===== src/rtl/mem32_bridge.sv =====
// 32-bit CPU word port onto the 16-bit memcache request/data_valid handshake.
// Optional wait timeout is enabled with `define MEM32_BRIDGE_TIMEOUT_EN.
module mem32_bridge #(
    parameter int TIMEOUT_CYCLES = 255
) (
    input  logic        clk,
    input  logic        reset,
    input  logic        cpu_req,
    input  logic        cpu_we,
    input  logic [31:0] cpu_addr,
    input  logic [3:0]  cpu_wstrb,
    input  logic [31:0] cpu_wdata,
    output logic [31:0] cpu_rdata,
    output logic        cpu_ready,
    output logic        cpu_busy,
    output logic        cpu_err,
    output logic        mc_ce,
    output logic        mc_rw_req,
    output logic        mc_rw,
    output logic [31:0] mc_address,
    output logic [1:0]  mc_be,
    output logic [15:0] mc_write_data,
    input  logic [15:0] mc_read_data,
    input  logic        mc_data_valid
);

    typedef enum logic [2:0] {S_IDLE, S_LO, S_GAP, S_HI, S_DONE} state_t;

    state_t      state;
    logic        we_q;
    logic [29:0] addr_q;
    logic [3:0]  wstrb_q;
    logic [31:0] wdata_q;
    logic [15:0] rd_lo;

    if (TIMEOUT_CYCLES < 1 || TIMEOUT_CYCLES > 255) begin : g_bad_timeout
        $error("mem32_bridge: TIMEOUT_CYCLES must be 1..255");
    end

`ifdef MEM32_BRIDGE_TIMEOUT_EN
    localparam logic [7:0] LIMIT = 8'(TIMEOUT_CYCLES);
    logic [7:0] wait_cnt;
`endif

    // Byte offset within the word is meaningless for word accesses.
    logic unused_addr_bits;
    assign unused_addr_bits = ^cpu_addr[1:0];

    assign mc_ce = mc_rw_req;

    always_ff @(posedge clk) begin
        if (!reset) begin
            state         <= S_IDLE;
            we_q          <= 1'b0;
            addr_q        <= '0;
            wstrb_q       <= '0;
            wdata_q       <= '0;
            rd_lo         <= '0;
            cpu_rdata     <= '0;
            cpu_ready     <= 1'b0;
            cpu_busy      <= 1'b0;
            cpu_err       <= 1'b0;
            mc_rw_req     <= 1'b0;
            mc_rw         <= 1'b0;
            mc_address    <= '0;
            mc_be         <= '0;
            mc_write_data <= '0;
`ifdef MEM32_BRIDGE_TIMEOUT_EN
            wait_cnt      <= '0;
`endif
        end else begin
            cpu_ready <= 1'b0;
            cpu_err   <= 1'b0;
            case (state)
                S_IDLE: begin
                    if (cpu_req) begin
                        we_q     <= cpu_we;
                        addr_q   <= cpu_addr[31:2];
                        wstrb_q  <= cpu_wstrb;
                        wdata_q  <= cpu_wdata;
                        cpu_busy <= 1'b1;
                        mc_rw    <= cpu_we;
`ifdef MEM32_BRIDGE_TIMEOUT_EN
                        wait_cnt <= '0;
`endif
                        if (!cpu_we || cpu_wstrb[1:0] != 2'b00) begin
                            state         <= S_LO;
                            mc_rw_req     <= 1'b1;
                            mc_address    <= {cpu_addr[31:2], 2'b00};
                            mc_be         <= cpu_we ? cpu_wstrb[1:0] : 2'b11;
                            mc_write_data <= cpu_wdata[15:0];
                        end else if (cpu_wstrb[3:2] != 2'b00) begin
                            state         <= S_HI;
                            mc_rw_req     <= 1'b1;
                            mc_address    <= {cpu_addr[31:2], 2'b10};
                            mc_be         <= cpu_wstrb[3:2];
                            mc_write_data <= cpu_wdata[31:16];
                        end else begin
                            state     <= S_DONE;
                            cpu_ready <= 1'b1;
                        end
                    end
                end

                S_LO: begin
                    if (mc_data_valid) begin
                        mc_rw_req <= 1'b0;
                        if (!we_q)
                            rd_lo <= mc_read_data;
                        if (!we_q || wstrb_q[3:2] != 2'b00) begin
                            state <= S_GAP;
                        end else begin
                            state     <= S_DONE;
                            cpu_ready <= 1'b1;
                        end
                    end
`ifdef MEM32_BRIDGE_TIMEOUT_EN
                    else if (wait_cnt == LIMIT) begin
                        mc_rw_req <= 1'b0;
                        state     <= S_DONE;
                        cpu_ready <= 1'b1;
                        cpu_err   <= 1'b1;
                        if (!we_q)
                            cpu_rdata <= 32'h0000_0000;
                    end else begin
                        wait_cnt <= wait_cnt + 8'd1;
                    end
`endif
                end

                // One idle cycle lets memcache see the request drop before re-arming.
                S_GAP: begin
                    state         <= S_HI;
                    mc_rw_req     <= 1'b1;
                    mc_address    <= {addr_q, 2'b10};
                    mc_be         <= we_q ? wstrb_q[3:2] : 2'b11;
                    mc_write_data <= wdata_q[31:16];
`ifdef MEM32_BRIDGE_TIMEOUT_EN
                    wait_cnt      <= '0;
`endif
                end

                S_HI: begin
                    if (mc_data_valid) begin
                        mc_rw_req <= 1'b0;
                        state     <= S_DONE;
                        cpu_ready <= 1'b1;
                        if (!we_q)
                            cpu_rdata <= {mc_read_data, rd_lo};
                    end
`ifdef MEM32_BRIDGE_TIMEOUT_EN
                    else if (wait_cnt == LIMIT) begin
                        mc_rw_req <= 1'b0;
                        state     <= S_DONE;
                        cpu_ready <= 1'b1;
                        cpu_err   <= 1'b1;
                        if (!we_q)
                            cpu_rdata <= {16'h0000, rd_lo};
                    end else begin
                        wait_cnt <= wait_cnt + 8'd1;
                    end
`endif
                end

                S_DONE: begin
                    state    <= S_IDLE;
                    cpu_busy <= 1'b0;
                end

                default: begin
                    state     <= S_IDLE;
                    cpu_busy  <= 1'b0;
                    mc_rw_req <= 1'b0;
                end
            endcase
        end
    end

endmodule

===== config.mk =====
export PLATFORM = ihp-sg13g2
export DESIGN_NAME = mem32_bridge
export DESIGN_NICKNAME = d
export VERILOG_FILES = /design/src/rtl/mem32_bridge.sv
export SDC_FILE = /design/constraint.sdc
export NUM_CORES = 1
export LEC_CHECK = 0
export ABC_CLOCK_PERIOD_IN_PS = 1460
export BUFFER_PORTS_ARGS = -buffer_cell sg13g2_buf_2
export CORE_MARGIN = 20
export CORE_UTILIZATION = 50
export DETAILED_ROUTE_END_ITERATION = 10
export GPL_TIMING_DRIVEN = 0
export PLACE_DENSITY = 0.75
export SYNTH_ARGS = -nofsm -noshare
export SYNTH_HDL_FRONTEND = slang
export SYNTH_SLANG_ARGS = --single-unit

===== constraint.sdc =====
create_clock -name clk -period 1.46 [get_ports clk]
set_clock_uncertainty 0.05 [all_clocks]
set_input_delay 0.073 -clock clk [delete_from_list [all_inputs] [get_ports clk]]
set_output_delay 0.073 -clock clk [all_outputs]
set_load 0.01 [all_outputs]

## Yosys cells after proc, flatten, opt, wreduce, memory -nomap -nowiden

Index checks and enable logic that the tools add are counted.
Widths: inputs -> output; s select.

| operators by class | value |
|---|---|
| bitwise operators | 3 |
| reductions and logical operators | 18 |
| multiplexer cells | 35 |
| equal/unequal tests | 9 |

Operators by type and width:

| kind | count |
|---|---|
| $mux 32 | 3 |
| $pmux 32 s2 | 1 |
| $mux 16 | 3 |
| $pmux 16 s2 | 1 |
| $mux 3 | 6 |
| $pmux 3 s4 | 1 |
| $reduce_and 3->1 | 4 |
| $mux 1 | 11 |
| $mux 2 | 5 |
| $reduce_bool 2->1 | 4 |
| $eq 3x2->1 const B | 2 |
| $ne 2x2->1 const B | 3 |
| $pmux 1 s4 | 1 |
| $pmux 2 s2 | 1 |
| $reduce_and 2->1 | 2 |
| $reduce_and 4->1 | 1 |
| $eq 3x1->1 const B | 1 |
| $eq 3x3->1 const B | 1 |
| $logic_not 3->1 | 1 |
| $ne 3x3->1 const B | 1 |
| $not 1->1 | 3 |
| $pmux 1 s3 | 1 |
| $reduce_or 3->1 | 1 |
| $logic_not 1->1 | 2 |
| 4 further kinds | 5 |

| storage, ports and cells | value |
|---|---|
| output and inout port bits | 88 |
| bits of input ports | 89 |
| register bits | 171 |

## Logic depth before layout (Yosys ltp)

Gate-level depths: netlist (run 1).

| depth | value |
|---|---|
| depth in word-level cells | 5 |
| mapped depth | 9 |
| depth with buffers taken out | 4 |

## Worst setup path before layout (run 1)

No wires, ideal clock.

| timing path | value |
|---|---|
| path kind | flip-flop to flip-flop |
| from | register state[1] |
| to | register rd_lo[11] |
| setup slack | 347 ps |
| stages on the path, launching flop included | 7 |
| data arrival time | 931 ps |
| cells stage by stage | dfrbpq_1 > buf_16 > buf_16 > nor4_2 > buf_8 > nand2b_1 > a21oi_2 |

| between the ends | value |
|---|---|
| cells in the longest elaborated chain, start to end | 2 |

Ends and longest elaborated chain:

| element | line | source |
|---|---|---|
| from (decl) | 29 | `state_t state;` |
| from (signal assigned) | 53 | `state <= S_IDLE;` |
| from (signal assigned) | 87 | `state <= S_LO;` |
| from (signal assigned) | 93 | `state <= S_HI;` |
| $eq 3x1->1 | 74 | `case (state)` |
| $reduce_and 3->1 (no source line) | n/a |  |
| to (signal assigned) | 109 | `rd_lo <= mc_read_data;` |
| to (decl) | 34 | `logic [15:0] rd_lo;` |

Every way passes these cells.
A chain may end at the register's enable or synchronous reset.

## Worst setup path in the final report (run 1)

| timing path | value |
|---|---|
| from | register state[0] |
| to | register mc_write_data[9] |

| between the ends | value |
|---|---|
| cells in the longest elaborated chain, start to end | 3 |
| elaborated cells on any way between the ends | 7 |
| classes of those cells | eq/ne (3); mux (1); reduce/logical (3) |

Ends and longest elaborated chain:

| element | line | source |
|---|---|---|
| $logic_not 3->1 or $eq 3x2->1 (tied branches) | 74 |  |
| $ne 3x3->1 (no source line), or another cell as far along | n/a |  |
| $reduce_and 3->1 (no source line) | n/a |  |
| to (signal assigned) | 91 | `mc_write_data <= cpu_wdata[15:0];` |
| to (signal assigned) | 97 | `mc_write_data <= cpu_wdata[31:16];` |
| to (signal assigned) | 137 | `mc_write_data <= wdata_q[31:16];` |
| to (decl) | 22 | `output logic [15:0] mc_write_data,` |

Several ways; a longest one is shown, not always the timed one.

==> results.ini, run 1 <==
[route]
ant_nets = 0
drtIter0Drc = 397
drt_pass1_iterations = 5
vias = 7376
routed_wl_um = 36900
via_per_inst = 5.56
wl_per_cell_um = 27.8
drc = 0

[worst_setup_path]
crit_required_ns = 1.66
end_kind = flop
path_class = reg -> reg
worstSetupStartpointType = flop
r2r_setup_slack_ns = 0.08
path_max_fanout = 8
worstPathArrival_ns = 1.59

[power]
pwr-share-clk_pct = 37.0
net-switching-power_mw = 2.45
p_leak_nw = 644
combPwrFrac_pct = 14.7
power_frac_seq_pct = 48.3
switching_share_pct = 19.2
internal_power_mw = 10.3
peakVddDrop_v = 0.0101
power_density_nw_per_um2 = 603

[die]
num_io_pins = 177
die_w_um = 212
dieArea_sq_um = 45100
rows = 44
chipHeight_um = 212
core_sq_um = 28600
start_util_pct = 52.0
nWellTaps = 0

[finish]
drive_gt1_share_pct = 26.0
nNetsFinal = 1410
postLayoutCellArea_sq_um = 21200
final_util_pct = 74.1
syn_to_final_growth_pct = 42.4
antenna_cells = 0
area.sequential_sq_um = 7450
n_fill_cell = 1222
multi_input_area_sq_um = 6260

[run_status]
status = finished, violations left
violations = max-fanout violations

[sta]
setup-violations-final = 0
drv_slew = 0
period_share_pct = 94.8
slew_headroom_pct = 87.1
clock.fmax_mhz = 723
drv_fanout = 1
grt_setup_unrepaired = no
min_period_ns = 1.38
finalHoldViolCount = 0
tightest_slew_ns = 0.323

[cts]
path_clk_slew_ns = 0.03
cts_tree = built
clock_sinks = 152
clk_path_buf_depth = 3
numCtsBuffers = 49
clkLatencyLatePin_ns = 0.37
cts_root_buf = buf_8
cts_htree_levels = 5

[global_route]
grt_max_degree = 17
antenna_found_initial = 0
grt_use_metal4_pct = 0.157
metal2_usage_pct = 27.9
grt_pass1_vias = 7671
grt_pass1_wl_um = 55400
busiest_layer = Metal2
overflow = 0
grt.total_usage_pct = 10.9
use_metal3_pct = 16.7

[placed_design]
dp_hpwl_um = 28200
io_buffers = 171
post_dp_cell_area_sq_um = 18000
place.gp.congestion = 0.557

[logic_synthesis]
synthesis.area_sq_um = 14900
ys_seq_area_share_pct = 50.1
synth_top_area_share_pct = 50.1
ys_warn_count = 1
netlist_top_cells_count = 152 x dfrbpq_1, 82 x mux2_1, 81 x and2_1, 51 x o21ai_1, 48 x nand3_1
yosysTopAreaCell = dfrbpq_1
synthCells = 784
synth_top_flop_cell = dfrbpq_1
avgSynthCellArea_sq_um = 19.0
synth-seq-cells = 152
synth_most_common_cell = dfrbpq_1
ys_top_cells_by_area = dfrbpq_1 50%, mux2_1 10%, and2_1 4.9%
yosysUniqueCellTypes = 35

[min_path]
hp-class = in -> reg

[job]
maxCapViolCount = 0

repair_timing:
action / CTS / global route
hold buffers: 86 / 0
pin swaps: 3 / 3
gates resized for setup: 11 / 22
cloned: 0 / 0
setup buffers: 2 / 1
endpoints found under the hold margin: 132 / 0
setup endpoints to repair: 100 / 101
per-stage QoR:
step | total power [mW] | setup TNS, ns | setup WS, ns | hold WS, ns | instances
3_5_place_dp | 7.87 | -9.23 | -0.236 | 0.200 | 1179
4_1_cts | 12.7 | 0 | 0.000412 | 0.0383 | 1324
3_3_place_gp | 7.75 | 0 | 0.220 | 0.199 | 1107
6_report | 12.8 | 0 | 0.0761 | 0.0635 | 1327
2_1_floorplan | 7.26 | 0 | 0.347 | 0.122 | 936
5_1_grt | 13.2 | 0 | 0.00472 | 0.0372 | 1327
worst max-delay path, cell delays in order, from the launching register on:
cell      delay [ns]
dfrbpq_1        0.19
buf_8           0.08
or2_1           0.07
buf_4           0.11
buf_8           0.08
buf_2           0.08
buf_1           0.19
nor3_1          0.08
nor4_1          0.18
a21o_1          0.16
cells in the final DEF, fill, tap and decap left out, drive strengths merged, types with 3 or more instances in the layout:
master / Yosys / routed
and2: 81 / 81
nor3: 20 / 20
nand3: 48 / 48
buf: 86 / 383
or4: 4 / 4
dlygate4sd3: 0 / 86
tiehi: 1 / 152
a21o: 46 / 46
nand2: 33 / 33
inv: 6 / 14
nand2b: 22 / 22
nand4: 30 / 30
nor2: 7 / 7
dfrbpq: 152 / 152
a221oi: 3 / 3
a21oi: 41 / 41
nor4: 19 / 19
mux2: 82 / 82
nand3b: 17 / 17
o21ai: 51 / 51
and3: 30 / 30
cell families (layout without fill, tap and decap cells):
logic type,Yosys count,in the layout,synth area share (%)
buffers and inverters,92,483,7.79
other,2,154,0.0976
muxes,82,82,10.0
DFF,152,152,50.1
AOI/OAI and AO/OA,142,142,10.8
and+or+nand+nor,314,314,21.2
power by group through the flow:
stage / clock [mW] / sequential [mW] / combinational [mW]
floorplan: 0 / 6.22 / 1.04
global placement: 0 / 6.20 / 1.55
detailed placement: 0 / 6.21 / 1.66
CTS: 4.75 / 6.17 / 1.83
global route: 4.98 / 6.19 / 2.02
finish: 4.73 / 6.17 / 1.87
layer usage:
metal | share of wire [%] | wire (um)
Metal5 | 0 | 0
Metal4 | 3.0 | 1100
Metal3 | 43 | 15900
Metal2 | 54 | 19900
flip-flops by register name, summed over array words and instances, names as in the netlist:
register       count
cpu_rdata         32
mc_address        31
addr_q            30
mc_write_data     16
rd_lo             16
wdata_q           16
state              3
mc_be              2
wstrb_q            2
cpu_busy           1
cpu_ready          1
mc_ce              1
we_q               1
area by class of cell:
class,count,area share (%)
timing repair buffer,334,17.1
inverter,6,0.189
clock buffer,49,7.10
clock inverter,8,0.206
buffer,86,5.35
sequential,152,35.2
multi-input combinational,538,29.6
tie,154,5.28
path summary, 6_finish.rpt:
kind / from / endpoint / cells past startpoint
max: state[0]$_SDFFE_PN0P_ / mc_write_data[9]$_SDFFE_PN0P_ / 9
min: cpu_wstrb[0] / mc_be[1]$_SDFFE_PN0P_ / 5
max reg2reg: state[0]$_SDFFE_PN0P_ / mc_write_data[9]$_SDFFE_PN0P_ / 9
min reg2reg: cpu_busy$_SDFFE_PN0P_ / cpu_busy$_SDFFE_PN0P_ / 2
No activity file was read; power rests on OpenSTA's default activity.
==> inputs of run 2 (changes only) <==
GPL_TIMING_DRIVEN = 1   (was 0)
PLACE_DENSITY = 0.74   (was 0.75)
==> run 2 against run 1 <==
The flow still finishes with violations (max-fanout violations). Wire length shrank 12%. Combinational power decreased by 13%. Global-route usage is 1.3 points lower. Register-to-register slack improved by 0.03 ns. Non-clock buffer count fell by 28. Highest routed layer is now Metal5.
==> results.ini, run 2 (synthesis gave the netlist of run 1 again) <==
[worst_setup_path]
worstPathArrival_ns = 1.60
path_max_fanout = 8
end_kind = flop
worstReg2RegStart = state[0]$_SDFFE_PN0P_
worstSetupStartpointType = input port
path_class = in -> reg
r2r_setup_slack_ns = 0.11
reg2reg_to = mc_write_data[15]$_SDFFE_PN0P_
rr_worst_depth = 5
crit_required_ns = 1.66

[cts]
clk_path_buf_depth = 3
path_clk_slew_ns = 0.03
numCtsBuffers = 49
clkLatencyLatePin_ns = 0.37
cts_root_buf = buf_8
clock_sinks = 152
cts_tree = built
cts_htree_levels = 5

[route]
ant_nets = 0
route.metal4.wl_um = 863
wl_per_cell_um = 24.9
metal2_length_um = 17600
routed_wl_um = 32400
vias = 7034
wl_metal3_um = 13900
drtIter0Drc = 416
via_per_inst = 5.41
drt_pass1_iterations = 7
drc = 0

[min_path]
hp-class = in -> reg
worstHoldStart = cpu_wstrb[1]
holdPathEnd = mc_be[1]$_SDFFE_PN0P_
hold_depth = 4

[finish]
final_cell_mix = 185 x buf_2, 152 x tiehi, 151 x dfrbpq_1
antenna_cells = 0
final_common_cell = buf_2
reg_top3 = cpu_rdata (32), mc_address (31), addr_q (30)
regMostFlops = cpu_rdata
postLayoutCellArea_sq_um = 20500
nNetsFinal = 1382
drive_gt1_share_pct = 22.8
largest_register_ffs = 32
syn_to_final_growth_pct = 38.1

[global_route]
overflow = 0
antenna_found_initial = 0
grt.total_usage_pct = 9.51
grt_pass1_vias = 7402
grt_max_degree = 17
grt_pass1_wl_um = 49700

[power]
power_density_nw_per_um2 = 610
p_leak_nw = 671
finalPower_mw = 12.5
peakVddDrop_v = 0.0108

[sta]
worst_slack_ns = 0.0635
min_period_ns = 1.40
period_share_pct = 95.6
whs_ns = 0.0424
drv_slew = 0
slew_headroom_pct = 83.2
finalHoldViolCount = 0
drv_fanout = 1
finalSetupTns_ns = 0
grt_setup_unrepaired = no
setup-violations-final = 0
tightest_slew_ns = 0.421
clock.fmax_mhz = 716

[placed_design]
post_dp_cell_area_sq_um = 17600
dp_slack_ns = 0.0918
place.gp.congestion = 0.547
dp_hpwl_um = 23800
io_buffers = 172

[die]
core_sq_um = 28600
rows = 44
nWellTaps = 0
chipHeight_um = 212
num_io_pins = 177
dieArea_sq_um = 45100
start_util_pct = 52.0
die_w_um = 212

[run_status]
violations = max-fanout violations
status = finished, violations left

[job]
maxCapViolCount = 0

==> run 2: how the worst max path moves through the flow <==
stage | cells past startpoint | endpoint | from | slack [ns]
2_1_floorplan | 6 | rd_lo[11]$_SDFFE_PN0P_ | state[1]$_SDFFE_PN0P_ | 0.35
3_3_place_gp | 5 | mc_write_data[12]$_SDFFE_PN0P_ | state[1]$_SDFFE_PN0P_ | 0.15
3_5_place_dp | 8 | mc_address[2]$_SDFFE_PN0P_ | state[1]$_SDFFE_PN0P_ | 0.09
4_1_cts | 7 | state[1]$_SDFFE_PN0P_ | cpu_wstrb[0] | 0.03
5_1_grt | 10 | mc_address[23]$_SDFFE_PN0P_ | cpu_wstrb[0] | 0.003
6_report | 10 | mc_address[2]$_SDFFE_PN0P_ | cpu_wstrb[0] | 0.06
==> run 2: metrics by stage <==
| step | utilization [%] | instances |
|---|---|---|
| after global routing | 71.9 | 1299 |
| after floorplan | - | 936 |
| after CTS | 71.9 | 1299 |
| final | 71.9 | 1299 |
| after global placement | 61.4 | 1153 |
| after detailed placement | 61.4 | 1154 |
==> run 2: what timing repair did <==
action / 4_1_cts / 5_1_grt
hold endpoints to repair: 134 / 0
setup buffers: 0 / 1
gates resized for setup: 0 / 3
hold buffers: 88 / 0
setup endpoints to repair: 0 / 5
==> run 2: per-layer routing <==
layer,track usage (%),share of wire [%]
Metal4,0.138,2.7
Metal3,14.8,43
Metal2,24.2,54
Metal5,0,0.0031
==> run 2: final cells by class <==
type | instances | area [sq um]
fillers | 1253 | 8050
flip-flops and latches | 152 | 7450
multi-input cells | 538 | 6250
repair buffers | 392 | 4130
clock buffers | 49 | 1500
tie cells | 154 | 1120
clock inverters | 8 | 43.5
inverters | 6 | 39.9
==> run 2: worst max-delay path, cell delays in order <==
cell	delay, ns
dlygate4sd3_1	0.38
buf_2	0.10
nand2b_1	0.20
or4_1	0.25
buf_4	0.11
buf_2	0.09
buf_1	0.12
buf_1	0.09
a21o_1	0.10
and3_1	0.08
==> run 2: power by group <==
| part | internal (mW) | switching [mW] |
|---|---|---|
| sequential | 6.06 | 0.118 |
| combinational | 0.857 | 0.777 |
| clock | 3.26 | 1.46 |
==> inputs of run 3 (changes only) <==
CAP_MARGIN = 40   (was default)
CORE_MARGIN = default   (was 20)
==> run 3 against run 2 <==
The flow still finishes with violations (max-fanout violations). Non-clock buffer count shrank 4. Via count decreased by 0.14%. Clock-buffer cell count did not move. Largest cell class unchanged. Critical path type unchanged. Setup slack lost 0.038 ns. Sequential cell count stayed put. Highest routed layer is now Metal4. Largest power group unchanged.
==> results.ini, run 3 (synthesis gave the netlist of run 1 again) <==
[power]
power_density_nw_per_um2 = 610
p_leak_nw = 715
peakVddDrop_v = 0.00574

[worst_setup_path]
critPathMaxStageDelay_ns = 0.37
crit_end = mc_address[30]$_SDFFE_PN0P_
path_max_fanout = 8
end_kind = flop
slowest_stage = dlygate4sd3_1
path_class = in -> reg
crit_start = cpu_wstrb[2]
crit_required_ns = 1.67
path_common_cell = buf_1
rr_worst_depth = 6
worst-path-buf-inv = 6
worstReg2RegStart = state[2]$_SDFFE_PN0P_
r2r_setup_slack_ns = 0.08
reg2reg_to = mc_write_data[9]$_SDFFE_PN0P_
crit_family = buffers and inverters
worstSetupStartpointType = input port
crit_chain = dlygate4sd3_1 -> buf_2 -> or2_1 -> buf_1 -> or4_2 -> buf_16 -> buf_1 -> buf_1 -> a21o_1 -> and3_1
cp.depth = 10
worstPathArrival_ns = 1.64

[route]
ant_nets = 0
wl_per_cell_um = 24.9
routed_wl_um = 32200
drc = 0
via_per_inst = 5.42
drt_pass1_iterations = 4
metal2_length_um = 17800
wl_metal3_um = 13300
maxUsedRoutingLayer = Metal4
route.metal4.wl_um = 1060
vias = 7024
drtIter0Drc = 362

[global_route]
grt_max_degree = 17
antenna_found_initial = 0
grt.total_usage_pct = 10.0
grt_pass1_wl_um = 49900
grt_pass1_vias = 7440
overflow = 0

[sta]
slew_headroom_pct = 86.8
min_period_ns = 1.43
setup-violations-final = 0
clock.fmax_mhz = 697
drv_fanout = 1
worst_slack_ns = 0.0250
drv_slew = 0
period_share_pct = 98.3
tightest_slew_ns = 0.331
finalHoldViolCount = 0

[cts]
numCtsBuffers = 49
cts_root_buf = buf_8
path_clk_slew_ns = 0.03
clk_path_buf_depth = 3
clock_sinks = 152
cts_htree_levels = 5
clkLatencyLatePin_ns = 0.37
cts_tree = built

[die]
nWellTaps = 0
chipHeight_um = 207
die_w_um = 207
num_io_pins = 177
start_util_pct = 50.9
dieArea_sq_um = 43000
core_sq_um = 29200
rows = 45

[run_status]
status = finished, violations left
violations = max-fanout violations

[placed_design]
dp_hpwl_um = 23600
io_buffers = 172
dp_slack_ns = -0.0511
place.gp.congestion = 0.562
post_dp_cell_area_sq_um = 17500
dp.cells = 1146

[finish]
reg_top3 = cpu_rdata (32), mc_address (31), addr_q (30)
final_util_pct = 70.1
antenna_cells = 0
postLayoutCellArea_sq_um = 20500
final_common_cell = buf_2
nNetsFinal = 1378
largest_register_ffs = 32
drive_gt1_share_pct = 23.6
syn_to_final_growth_pct = 37.9
regMostFlops = cpu_rdata
final_cell_mix = 196 x buf_2, 152 x dfrbpq_1, 152 x tiehi
stdcell_count = 1295

[job]
maxCapViolCount = 0

[min_path]
hp-class = in -> reg

run 3: cell count changes in the layout (fill, tap and decap cells not counted), sizes merged:
| cell | delta |
|---|---|
| buf | -4 |
run 3: worst register-to-register path: cells and delay by family, from the launching register on:
kind | cells | stage delay (ns)
AOI/OAI and AO/OA | 2 | 0.37
buffers and inverters | 2 | 0.24
DFF | 1 | 0.25
and+or+nand+nor | 2 | 0.35
run 3: area by class of cell:
type | count | area, sq um
clock buffer | 49 | 1500
inverter | 6 | 39.9
sequential | 152 | 7450
multi-input combinational | 538 | 6260
timing repair buffer | 388 | 4090
clock inverter | 8 | 43.5
fill | 1300 | 8730
tie | 154 | 1120
run 3: metrics by stage:
stage	total power, mW	TNS [ns]	hold WS (ns)
finish	12.5	0	0.0344
global route	12.9	-0.0476	0.0240
CTS	12.5	0	0.0171
detailed placement	7.67	-0.635	0.202
global placement	7.64	0	0.199
floorplan	7.26	0	0.122
run 3: power breakdown:
| part | internal, mW | total (mW) | switching [mW] |
|---|---|---|---|
| clock | 3.26 | 4.71 | 1.44 |
| combinational | 0.849 | 1.63 | 0.779 |
| sequential | 6.06 | 6.18 | 0.116 |
| total | 10.2 | 12.5 | 2.34 |
run 3: worst min-delay path by stage:
| stage | from | end | slack (ns) | cells past startpoint |
|---|---|---|---|---|
| 2_1_floorplan | mc_read_data[0] | rd_lo[0]$_SDFFE_PN0P_ | 0.12 | 2 |
| 3_3_place_gp | mc_read_data[0] | rd_lo[0]$_SDFFE_PN0P_ | 0.20 | 3 |
| 3_5_place_dp | mc_read_data[0] | rd_lo[0]$_SDFFE_PN0P_ | 0.20 | 3 |
| 4_1_cts | cpu_wstrb[1] | mc_write_data[15]$_SDFFE_PN0P_ | 0.02 | 4 |
| 5_1_grt | cpu_wstrb[1] | mc_write_data[15]$_SDFFE_PN0P_ | 0.02 | 4 |
| 6_report | cpu_wstrb[1] | mc_write_data[15]$_SDFFE_PN0P_ | 0.03 | 4 |
run 3: per-layer routing:
metal,vias up,track usage (%)
Metal1,3759,-
Metal2,3080,26.0
Metal3,185,15.1
Metal4,0,0.166
Metal5,-,0
run 3: what timing repair did:
item | 4_1_cts | 5_1_grt
hold buffers | 88 | 0
resized for setup | 0 | 12
hold endpoints to repair | 134 | 0
setup buffers | 0 | 5
setup endpoints to repair | 0 | 60
